File: src/rtl/hil_timer_pkg.sv
// Shared definitions for the HIL timer blocks: state encodings and the
// default counter width used when a timer is instantiated without overrides.
package hil_timer_pkg;

   localparam int DEFAULT_WIDTH = 8;

   typedef enum logic [1:0] {
      IDLE    = 2'd0,
      RUN     = 2'd1,
      HOLD    = 2'd2,
      EXPIRED = 2'd3
   } timer_state_t;

endpackage : hil_timer_pkg

File: src/rtl/countdown_timer.sv
// Loadable down-counting timer. Counts enable-qualified ticks down from a
// programmed reload value, emits a one-cycle done pulse at each terminal
// event and either auto-reloads (periodic) or parks in EXPIRED (one-shot).
module countdown_timer
   import hil_timer_pkg::*;
#(
   parameter int WIDTH = DEFAULT_WIDTH
) (
   input  logic             clk,
   input  logic             reset,
   input  logic             enable,
   input  logic             load,
   input  logic [WIDTH-1:0] load_value,
   input  logic             periodic,
   input  logic             start,
   input  logic             stop,
   output logic [WIDTH-1:0] count,
   output logic             busy,
   output logic             done,
   output logic             expired
);

   timer_state_t     state;
   timer_state_t     next_state;
   logic [WIDTH-1:0] reload;
   logic [WIDTH-1:0] count_next;
   logic [WIDTH-1:0] reload_next;
   logic             done_next;
   logic             expired_next;
   logic             reload_nonzero;
   logic             count_is_one;

   assign reload_nonzero = (reload != '0);
   assign count_is_one   = (count == WIDTH'(1));

   // State register plus the datapath registers that move with it; reset wins over everything.
   always_ff @(posedge clk) begin
      if (reset) begin
         state   <= IDLE;
         count   <= '0;
         reload  <= '0;
         done    <= 1'b0;
         expired <= 1'b0;
      end else begin
         state   <= next_state;
         count   <= count_next;
         reload  <= reload_next;
         done    <= done_next;
         expired <= expired_next;
      end
   end

   // Next-state and datapath decisions, honouring load > stop > start > enable.
   always_comb begin
      next_state   = state;
      count_next   = count;
      reload_next  = reload;
      done_next    = 1'b0;
      expired_next = expired;

      if (load) begin
         reload_next  = load_value;
         count_next   = load_value;
         next_state   = IDLE;
         expired_next = 1'b0;
      end else begin
         unique case (state)
            IDLE: begin
               if (!stop && start && reload_nonzero) begin
                  next_state = RUN;
               end
            end

            RUN: begin
               if (stop) begin
                  next_state = HOLD;
               end else if (enable) begin
                  if (count_is_one) begin
                     done_next = 1'b1;
                     if (periodic) begin
                        count_next = reload;
                     end else begin
                        count_next   = '0;
                        expired_next = 1'b1;
                        next_state   = EXPIRED;
                     end
                  end else if (count != '0) begin
                     count_next = count - WIDTH'(1);
                  end
               end
            end

            HOLD: begin
               if (!stop && start) begin
                  next_state = RUN;
               end
            end

            EXPIRED: begin
               if (!stop && start && reload_nonzero) begin
                  count_next   = reload;
                  expired_next = 1'b0;
                  next_state   = RUN;
               end
            end

            default: begin
               next_state = IDLE;
            end
         endcase
      end
   end

   // Output decode: busy follows the registered state directly.
   always_comb begin
      busy = (state == RUN);
   end

endmodule : countdown_timer
File: config.mk
export PLATFORM = asap7
export DESIGN_NAME = countdown_timer
export DESIGN_NICKNAME = d
export VERILOG_FILES = /design/src/rtl/hil_timer_pkg.sv /design/src/rtl/countdown_timer.sv
export SDC_FILE = /design/constraint.sdc
export NUM_CORES = 1
export LEC_CHECK = 0
export ABC_CLOCK_PERIOD_IN_PS = 440
export BUFFER_PORTS_ARGS = -buffer_cell BUFx2_ASAP7_75t_R
export CAP_MARGIN = 0
export CORE_UTILIZATION = 40
export CORNER = WC
export CTS_CLUSTER_DIAMETER = 20
export DETAILED_ROUTE_END_ITERATION = 10
export RECOVER_POWER = 25
export REMOVE_ABC_BUFFERS = 1
export SLEW_MARGIN = 20
export SYNTH_ARGS = -nofsm -noshare
export SYNTH_HDL_FRONTEND = slang
export SYNTH_SLANG_ARGS = --single-unit
File: constraint.sdc
# times in ps, capacitances in fF
create_clock -name clk -period 440 [get_ports clk]
set_input_delay 44 -clock clk [delete_from_list [all_inputs] [get_ports clk]]
set_output_delay 44 -clock clk [all_outputs]
set_load 2 [all_outputs]
==> impl_metrics.py, run 1 <==
metrics = {
    "logic_synthesis": {
        "syn_area_per_cell_sq_um": 0.1232,
        "synth_top_area_share": 0.2939,
        "synth_flop_cell": "DFFHQNx1",
        "synth_seq_area_share": 0.2939,
        "synth_common_cells": "25 x INVx1, 20 x DFFHQNx1, 17 x OA211x2, 16 x BUFx2, 12 x NAND2x1",
        "ys_ff_latch": 20,
        "synth_area_leaders": "DFFHQNx1 29%, OA211x2 10%, BUFx2 5.9%",
        "syn_inst": 161,
        "async_flop_share": 0,
        "synth.largest_area_cell": "DFFHQNx1",
        "synth.distinct_cells": 27,
        "synth_most_common_cell": "INVx1",
        "synth_warnings": 1,
        "syn-cell-area_sq_um": 19.84,
    },
    "route": {
        "detail-route-antenna-nets": 0,
        "vias": 1531,
        "drt_iter0_markers": 79,
        "routed_wl_microns": 404,
        "dr.pass1.iters": 3,
        "drc": 0,
        "wl_per_cell_microns": 1.726,
        "via_per_inst": 6.543,
    },
    "die": {
        "fp.dieW_microns": 9.043,
        "start_util": 0.4220,
        "rows": 25,
        "fp.dieH_microns": 9.043,
        "coreArea_sq_um": 47.02,
        "die_area_sq_um": 81.78,
        "ios": 26,
    },
    "final_layout": {
        "nets": 200,
        "area_growth_pct": 14.04,
        "diodes": 0,
        "drive_above_1_share": 0.5054,
        "final_util": 0.4812,
    },
    "worst_setup_path": {
        "worst_setup_path_end_kind": "flip-flop",
        "cp.buffers_inverters": 0,
        "path_cells": "AND4x1 -> AND5x2 -> AO32x2 -> AO222x2 -> OA211x2",
        "cp.arrival_ps": 467,
        "critical_path.max_fanout": 6,
        "path_delay_family": "compound AO/OA/AOI/OAI gates",
        "cpPeakStageDelay_ps": 102,
        "worst_ep_required_time_ps": 490,
        "cp-start-kind": "flip-flop",
        "crit_slowest_cell": "DFFHQNx1",
        "critical_path_class": "flip-flop to flip-flop",
    },
    "placement": {
        "port_buffers": 25,
        "gp_congestion": 0.5409,
        "pre_cts_ws_ps": 34.55,
        "dpl.hpwl_microns": 322.8,
    },
    "clock_network": {
        "clkTransAtPathRegs_ps": 59,
        "cts_resized": 0,
        "clock_sinks": 20,
        "clock_latency_ps": 71,
        "htreeDepth": 1,
        "root_buffer": "BUFx2",
        "cts_inserted_buffers": 3,
        "cts_tree": "built",
        "cts_max_path_buffers": 2,
    },
    "global_route": {
        "grt_pass1_wl_microns": 644,
        "grt_max_degree": 16,
        "grt_pass1_vias": 1434,
        "grt_overflow": 0,
        "track_usage": 0.06375,
    },
    "timing": {
        "report.final.slew_viol_count": 0,
        "skew_ps": 7.279,
        "rsz0062_at_grt": "false",
        "post-route-worst-setup-slack_ps": 22.27,
        "post-route-min-period_ps": 417.7,
        "tightest_slew_ps": 136.4,
        "finalHoldViolations": 0,
        "tns_ps": 0,
        "setup_viol": 0,
        "finalCritPeriodShare": 0.9494,
        "holdWs_ps": 7.610,
        "max_freq_mhz": 2394,
        "slew_headroom": 0.5737,
    },
    "pwr": {
        "leakage_uw": 0.2441,
        "vdd_drop_max_mv": 1.199,
        "totalPowerFinal_uw": 105.1,
        "power.density_nw_per_um2": 4646,
    },
    "hold_path": {
        "hp-class": "primary input to flip-flop",
    },
    "run_status": {
        "status": "finished clean",
    },
    "job": {
        "cap_violations": 0,
    },
}
report_power, final:
part	total [uW]	switching, uW	internal, uW	leakage, uW
clock network	22.6	13.8	8.72	0.00471
registers	47.9	2.37	45.5	0.0557
logic	34.7	15.6	18.9	0.184
total	105	31.8	73.1	0.244
final timing paths:
check                           startpoint        end  slack, ps  cells after the start
worst max-delay path              count[7]   count[4]         22                      5
worst min-delay path                 reset  reload[1]          8                      3
worst max register to register    count[7]   count[4]         22                      5
worst min register to register   reload[1]  reload[1]        109                      2
layout make-up:
cell class                      instances  area (sq um)
Clock buffer                            4        0.3353
Fill cell                             266         24.39
Timing Repair Buffer                   42         3.062
Sequential cell                        20         5.832
Tap cell                               50         1.458
Inverter                               27         1.210
Multi-Input combinational cell         91         10.73
placed cells by master, fill, tap and decap left out, types with 5 or more instances in the layout:
cell type and instances:
DFFHQNx1 20, BUFx2 45, AO222x2 6, AND2x2 5
OA211x2 17, INVx1 25, NAND2x1 12, AND4x1 6
AO221x1 6, AND3x1 5
worst reg2reg max path: stages (launching register included):
cell	delay (ps)
DFFHQNx1	102
AND4x1	60
AND5x2	80
AO32x2	69
AO222x2	46
OA211x2	38
state kept, by name (all words and copies together), names as in the netlist:
signal and count:
reload 8, done 1, state 2, expired 1, count 8
what timing repair did:
action	in CTS	in global routing
hold endpoints to repair	2	0
hold buffers	2	0
setup buffers	0	0
through the flow:
step / std cells / cell area (sq um)
after floorplan: 138 / 17.77
after global placement: 228 / 22.15
after detailed placement: 228 / 22.15
after CTS: 234 / 22.63
after global routing: 234 / 22.63
final: 234 / 22.63
metal layers:
layer	vias up	track usage	wire [microns]
M5	0	0.01799	13
M3	92	0.1256	192
M6	0	0	0
M1	596	-	-
M4	16	0.02135	39
M7	-	0	0
M2	827	0.1444	159
kinds of logic after synthesis:
group	after synthesis	synth area share
buf+inv	50	0.1653
simple gates	46	0.2454
compound gates	40	0.2550
flops	20	0.2939
xor+xnor	5	0.04041
Note: power is estimated with default switching activity, not from simulation.
==> run 2, diff against run 1 <==
--- a/config.mk
+++ b/config.mk
@@ -5,6 +5,7 @@
 export SDC_FILE = /design/constraint.sdc
 export NUM_CORES = 1
 export LEC_CHECK = 0
+export ABC_AREA = 1
 export ABC_CLOCK_PERIOD_IN_PS = 440
 export BUFFER_PORTS_ARGS = -buffer_cell BUFx2_ASAP7_75t_R
 export CAP_MARGIN = 0
@@ -12,6 +13,8 @@
 export CORNER = WC
 export CTS_CLUSTER_DIAMETER = 20
 export DETAILED_ROUTE_END_ITERATION = 10
+export MAX_ROUTING_LAYER = M5
+export PLACE_DENSITY_LB_ADDON = 0.3
 export RECOVER_POWER = 25
 export REMOVE_ABC_BUFFERS = 1
 export SLEW_MARGIN = 20
==> run 2 against run 1 <==
  * Combinational power grew 5%
  * Clock skew grew 0.39 ps
  * Synthesized cell count grew 6.8%
  * Clock-buffer cell count shrank 1
  * Maximum frequency grew 0.65%
  * Worst hold slack lost 2.9 ps
  * Design area grew 5.7%
  * Sequential power grew 0.8%
  * Clock power shrank 9.7%
==> impl_metrics.py, run 2 <==
metrics = {
    "run_status": {
        "status": "finished clean",
    },
    "clock_network": {
        "cts_max_path_buffers": 2,
        "cts_resized": 0,
        "cts_inserted_buffers": 3,
        "clock_sinks": 20,
        "cts_tree": "built",
        "cts_setup_buffers": 0,
        "htreeDepth": 1,
        "root_buffer": "BUFx2",
        "clkTransAtPathRegs_ps": 60,
        "ctsHoldBuffers": 2,
        "clock_latency_ps": 72,
    },
    "final_layout": {
        "regArea_sq_um": 5.832,
        "drive_above_1_share": 0.3155,
        "multi_input_area_sq_um": 12.60,
        "largestRegisters": "count (8), reload (8), state (2)",
        "area_growth_pct": 19.71,
        "diodes": 0,
        "final_common_cell": "BUFx2",
        "fillerInstances": 275,
        "final_cell_mix": "35 x BUFx2, 29 x NOR2x1, 27 x INVx1",
        "nets": 222,
    },
    "hold_path": {
        "hp-class": "primary input to flip-flop",
    },
    "logic_synthesis": {
        "synth.largest_area_cell": "DFFHQNx1",
        "syn_inst": 172,
        "synth.distinct_cells": 21,
        "synth_seq_area_share": 0.2920,
        "ys_ff_latch": 20,
        "synth_area_leaders": "DFFHQNx1 29%, OAI21x1 13%, NOR2x1 13%",
        "syn-cell-area_sq_um": 19.98,
        "synth_top_area_share": 0.2920,
        "syn_area_per_cell_sq_um": 0.1161,
        "synth_flop_cell": "DFFHQNx1",
        "synth_common_cells": "29 x NOR2x1, 27 x INVx1, 22 x OAI21x1, 20 x DFFHQNx1, 19 x NAND2x1",
        "synth_warnings": 1,
        "async_flop_share": 0,
        "synth_most_common_cell": "NOR2x1",
    },
    "pwr": {
        "totalPowerFinal_uw": 105.3,
        "power.density_nw_per_um2": 4402,
        "leakage_uw": 0.2528,
        "vdd_drop_max_mv": 1.221,
    },
    "worst_setup_path": {
        "cp-start-kind": "flip-flop",
        "worst_ep_required_time_ps": 489,
        "crit_slowest_cell": "DFFHQNx1",
        "critical_path.max_fanout": 6,
        "path_cells": "NOR2x1 -> INVx1 -> NAND2x1 -> AOI21x1 -> AOI21x1 -> OAI21x1 -> NOR2x1 -> NOR2x1",
        "worst_setup_path_end_kind": "flip-flop",
        "crit_top_cell": "NOR2x1",
        "cpPeakStageDelay_ps": 121,
        "critical_path_class": "flip-flop to flip-flop",
        "cp.arrival_ps": 464,
    },
    "route": {
        "dr.pass1.iters": 2,
        "m3_length_microns": 162,
        "vias": 1394,
        "drt_iter0_markers": 9,
        "wl_per_cell_microns": 1.340,
        "drc": 0,
        "routed_wl_microns": 343,
        "m4WireLength_microns": 25,
        "m2_length_microns": 139,
        "via_per_inst": 5.445,
        "highest_layer": "M5",
        "detail-route-antenna-nets": 0,
    },
    "placement": {
        "gp_congestion": 0.5771,
        "dpl.hpwl_microns": 290.9,
        "port_buffers": 25,
    },
    "timing": {
        "post-route-min-period_ps": 415.0,
        "rsz0062_at_grt": "false",
        "report.final.slew_viol_count": 0,
        "max_freq_mhz": 2410,
        "finalHoldViolations": 0,
        "setup_viol": 0,
        "slew_headroom": 0.2991,
        "tns_ps": 0,
        "skew_ps": 7.670,
        "finalCritPeriodShare": 0.9432,
        "tightest_slew_ps": 224.3,
    },
    "die": {
        "fp.dieW_microns": 9.066,
        "start_util": 0.4215,
        "coreArea_sq_um": 47.39,
        "fp.dieH_microns": 9.066,
        "rows": 25,
        "die_area_sq_um": 82.19,
        "ios": 26,
    },
    "global_route": {
        "grt_overflow": 0,
        "grt_max_degree": 16,
        "grt_pass1_vias": 1356,
        "track_usage": 0.07295,
        "grt_pass1_wl_microns": 571,
    },
    "job": {
        "cap_violations": 0,
    },
}
==> run 2: critical path, delay by kind of cell, from the launching register on <==
family / cells / cell delay, ps
AOI/OAI and AO/OA: 3 / 124
and+or+nand+nor: 4 / 114
DFF: 1 / 121
buffers and inverters: 1 / 32
==> run 2: report_power, final <==
part | internal, uW | switching, uW
Sequential | 45.3 | 2.92
Clock | 6.32 | 14.1
Combinational | 15.5 | 20.9
Total | 67.1 | 37.9
==> run 2: stage by stage <==
stage	instances	setup WS, ps	hold slack, ps	util	instance area, sq um
4_1_cts	256	24.36	4.255	0.5046	23.91
3_5_place_dp	250	37.51	71.80	0.4954	23.47
2_1_floorplan	170	42.70	35.32	-	19.83
3_3_place_gp	250	33.87	71.57	0.4954	23.47
5_1_grt	256	10.05	1.523	0.5046	23.91
6_report	256	24.99	4.726	0.5046	23.91
==> run 2: per-layer routing <==
layer | GRT usage | up-vias
M1 | - | 607
M2 | 0.1197 | 709
M3 | 0.1129 | 60
M4 | 0.02120 | 18
M5 | 0.01840 | 0
M6 | - | 0
M7 | - | -
==> run 2: path summary, 6_finish.rpt <==
check                           startpoint         to  slack [ps]  cells after the start
worst min-delay path                 reset  reload[1]           5                      3
worst min register to register     expired    expired          86                      1
worst max-delay path              state[0]   count[4]          25                      8
worst max register to register    state[0]   count[4]          25                      8
==> run 2: area by class of cell <==
| cell class | count | share of cell area |
|---|---|---|
| Multi-Input combinational cell | 120 | 0.5268 |
| Timing Repair Buffer | 32 | 0.09756 |
| Clock buffer | 3 | 0.009146 |
| Inverter | 30 | 0.05854 |
| Sequential cell | 20 | 0.2439 |
| Clock inverter | 1 | 0.003049 |
| Tap cell | 50 | 0.06098 |
==> run 2: cells by family after synthesis <==
kind of cell,after synthesis,share of synthesized area
xor+xnor,4,0.03212
buf+inv,32,0.07737
compound gates,49,0.2861
flops,20,0.2920
simple gates,67,0.3124
==> run 3, diff against run 2 <==
--- a/config.mk
+++ b/config.mk
@@ -6,7 +6,7 @@
 export NUM_CORES = 1
 export LEC_CHECK = 0
 export ABC_AREA = 1
-export ABC_CLOCK_PERIOD_IN_PS = 440
+export ABC_CLOCK_PERIOD_IN_PS = 421
 export BUFFER_PORTS_ARGS = -buffer_cell BUFx2_ASAP7_75t_R
 export CAP_MARGIN = 0
 export CORE_UTILIZATION = 40
==> constraint.sdc (replaced) <==
# times in ps, capacitances in fF
create_clock -name clk -period 421 [get_ports clk]
set_input_delay 42.1 -clock clk [delete_from_list [all_inputs] [get_ports clk]]
set_output_delay 42.1 -clock clk [all_outputs]
set_load 2 [all_outputs]
==> run 3 against run 2 <==
  * Sequential power up 4.6%
  * Non-clock buffer count is 2 higher
  * Clock skew shrank 2.5 ps
  * Critical path depth unchanged
==> impl_metrics.py, run 3 (synthesis results as in run 2) <==
metrics = {
    "global_route": {
        "grt_pass1_vias": 1332,
        "grt_overflow": 0,
        "grt_max_degree": 15,
        "grt_pass1_wl_microns": 554,
        "track_usage": 0.07017,
    },
    "clock_network": {
        "htreeDepth": 1,
        "cts_tree": "built",
        "clock_sinks": 20,
        "root_buffer": "BUFx2",
        "cts_max_path_buffers": 2,
        "cts_inserted_buffers": 3,
        "clock_latency_ps": 67,
        "clkTransAtPathRegs_ps": 49,
        "cts_setup_buffers": 0,
        "cts_resized": 0,
    },
    "route": {
        "via_per_inst": 5.245,
        "m2_length_microns": 134,
        "drt_iter0_markers": 1,
        "wl_per_cell_microns": 1.272,
        "routed_wl_microns": 327,
        "m3_length_microns": 154,
        "drc": 0,
        "m4WireLength_microns": 24,
        "vias": 1348,
        "dr.pass1.iters": 2,
        "detail-route-antenna-nets": 0,
    },
    "die": {
        "coreArea_sq_um": 47.39,
        "ios": 26,
        "fp.dieH_microns": 9.066,
        "start_util": 0.4215,
        "rows": 25,
        "fp.dieW_microns": 9.066,
        "die_area_sq_um": 82.19,
    },
    "timing": {
        "finalHoldViolations": 0,
        "tightest_slew_ps": 220.0,
        "slew_headroom": 0.3126,
        "rsz0062_at_grt": "false",
        "skew_ps": 5.185,
        "setup_viol": 0,
        "finalCritPeriodShare": 0.9434,
        "tns_ps": 0,
        "max_freq_mhz": 2518,
        "post-route-min-period_ps": 397.2,
        "report.final.slew_viol_count": 0,
    },
    "worst_setup_path": {
        "worst_ep_required_time_ps": 467,
        "regToRegSetupSlack_ps": 24,
        "cp-start-kind": "flip-flop",
        "critical_path.max_fanout": 6,
        "critical_path_class": "flip-flop to flip-flop",
        "worst_setup_path_end_kind": "flip-flop",
        "cp.arrival_ps": 444,
    },
    "placement": {
        "port_buffers": 25,
        "gp_congestion": 0.5637,
        "dpl.hpwl_microns": 285.7,
        "dpl-instance-area_sq_um": 23.62,
    },
    "final_layout": {
        "area_growth_pct": 20.07,
        "drive_above_1_share": 0.3188,
        "final_cell_mix": "37 x BUFx2, 29 x NOR2x1, 27 x INVx1",
        "final_common_cell": "BUFx2",
        "largestRegisters": "count (8), reload (8), state (2)",
        "fillerInstances": 274,
        "finalInstanceArea_sq_um": 23.98,
        "diodes": 0,
        "nets": 224,
    },
    "run_status": {
        "status": "finished clean",
    },
    "pwr": {
        "power_switching_uw": 37.15,
        "power.internal_uw": 69.52,
        "sw_frac_of_total": 0.3474,
        "combPwrFrac": 0.358,
        "leakage_uw": 0.2552,
        "seqPwrFrac": 0.472,
        "power.density_nw_per_um2": 4458,
        "vdd_drop_max_mv": 1.148,
        "clockPowerShare": 0.169,
    },
    "job": {
        "cap_violations": 0,
    },
    "hold_path": {
        "hp-class": "primary input to flip-flop",
    },
}
==> run 3: cell count changes in the layout (fill, tap and decap cells not counted) <==
cell | before | now
BUFx2 | 35 | 37
INVx3 | 2 | 1
==> run 3: cell type report <==
class	count	area, sq um	area share
Timing Repair Buffer	34	2.479	0.1033
Multi-Input combinational cell	120	12.60	0.5252
Sequential cell	20	5.832	0.2432
Tap cell	50	1.458	0.06079
Clock buffer	3	0.2187	0.009119
Inverter	30	1.400	0.05836
==> run 3: worst max-delay path, cell delays in order (launching register included) <==
cell and delay, ps:
DFFHQNx1 118, NOR2x1 38, INVx1 30, NAND2x1 27, AOI21x1 64, OAI21x1 33
NAND2x1 29, NOR2x1 20, NOR2x1 17
==> run 3: power groups by stage <==
stage,Combinational (uW),Sequential [uW],Clock (uW)
after floorplan,30.5,52.1,0
after global placement,38.4,52.3,0
after detailed placement,38.4,52.3,0
after CTS,38.8,50.5,19.0
after global routing,40.5,50.7,19.9
final,38.3,50.5,18.1
==> run 3: per-layer routing <==
layer | share of wire | GRT usage | up-vias
M1 | - | - | 610
M7 | 0 | - | -
M5 | 0.043 | 0.02110 | 0
M2 | 0.41 | 0.1187 | 667
M4 | 0.073 | 0.01810 | 18
M6 | 0 | - | 0
M3 | 0.47 | 0.1049 | 53
==> run 3: repair_timing <==
action / 4_1_cts / 5_1_grt
hold endpoints to repair: 3 / 0
setup endpoints to repair: 0 / 0
hold buffers: 2 / 0
==> run 3: worst paths after layout <==
path                                from         to  cells past startpoint
worst min-delay path               reset  reload[1]                      3
worst min register to register   expired    expired                      1
worst max register to register  state[0]   count[5]                      8
worst max-delay path            state[0]   count[5]                      8
==> run 3: metrics by stage <==
step	utilization	hold WS, ps	instances	total power (uW)	worst slack (ps)
detailed placement	0.4985	69.16	252	90.72	27.73
global route	0.5062	9.755	257	111.1	3.718
global placement	0.4985	68.66	252	90.67	30.66
finish	0.5062	10.99	257	106.9	23.81
CTS	0.5062	7.824	257	108.2	19.73
floorplan	-	33.42	170	82.53	23.70
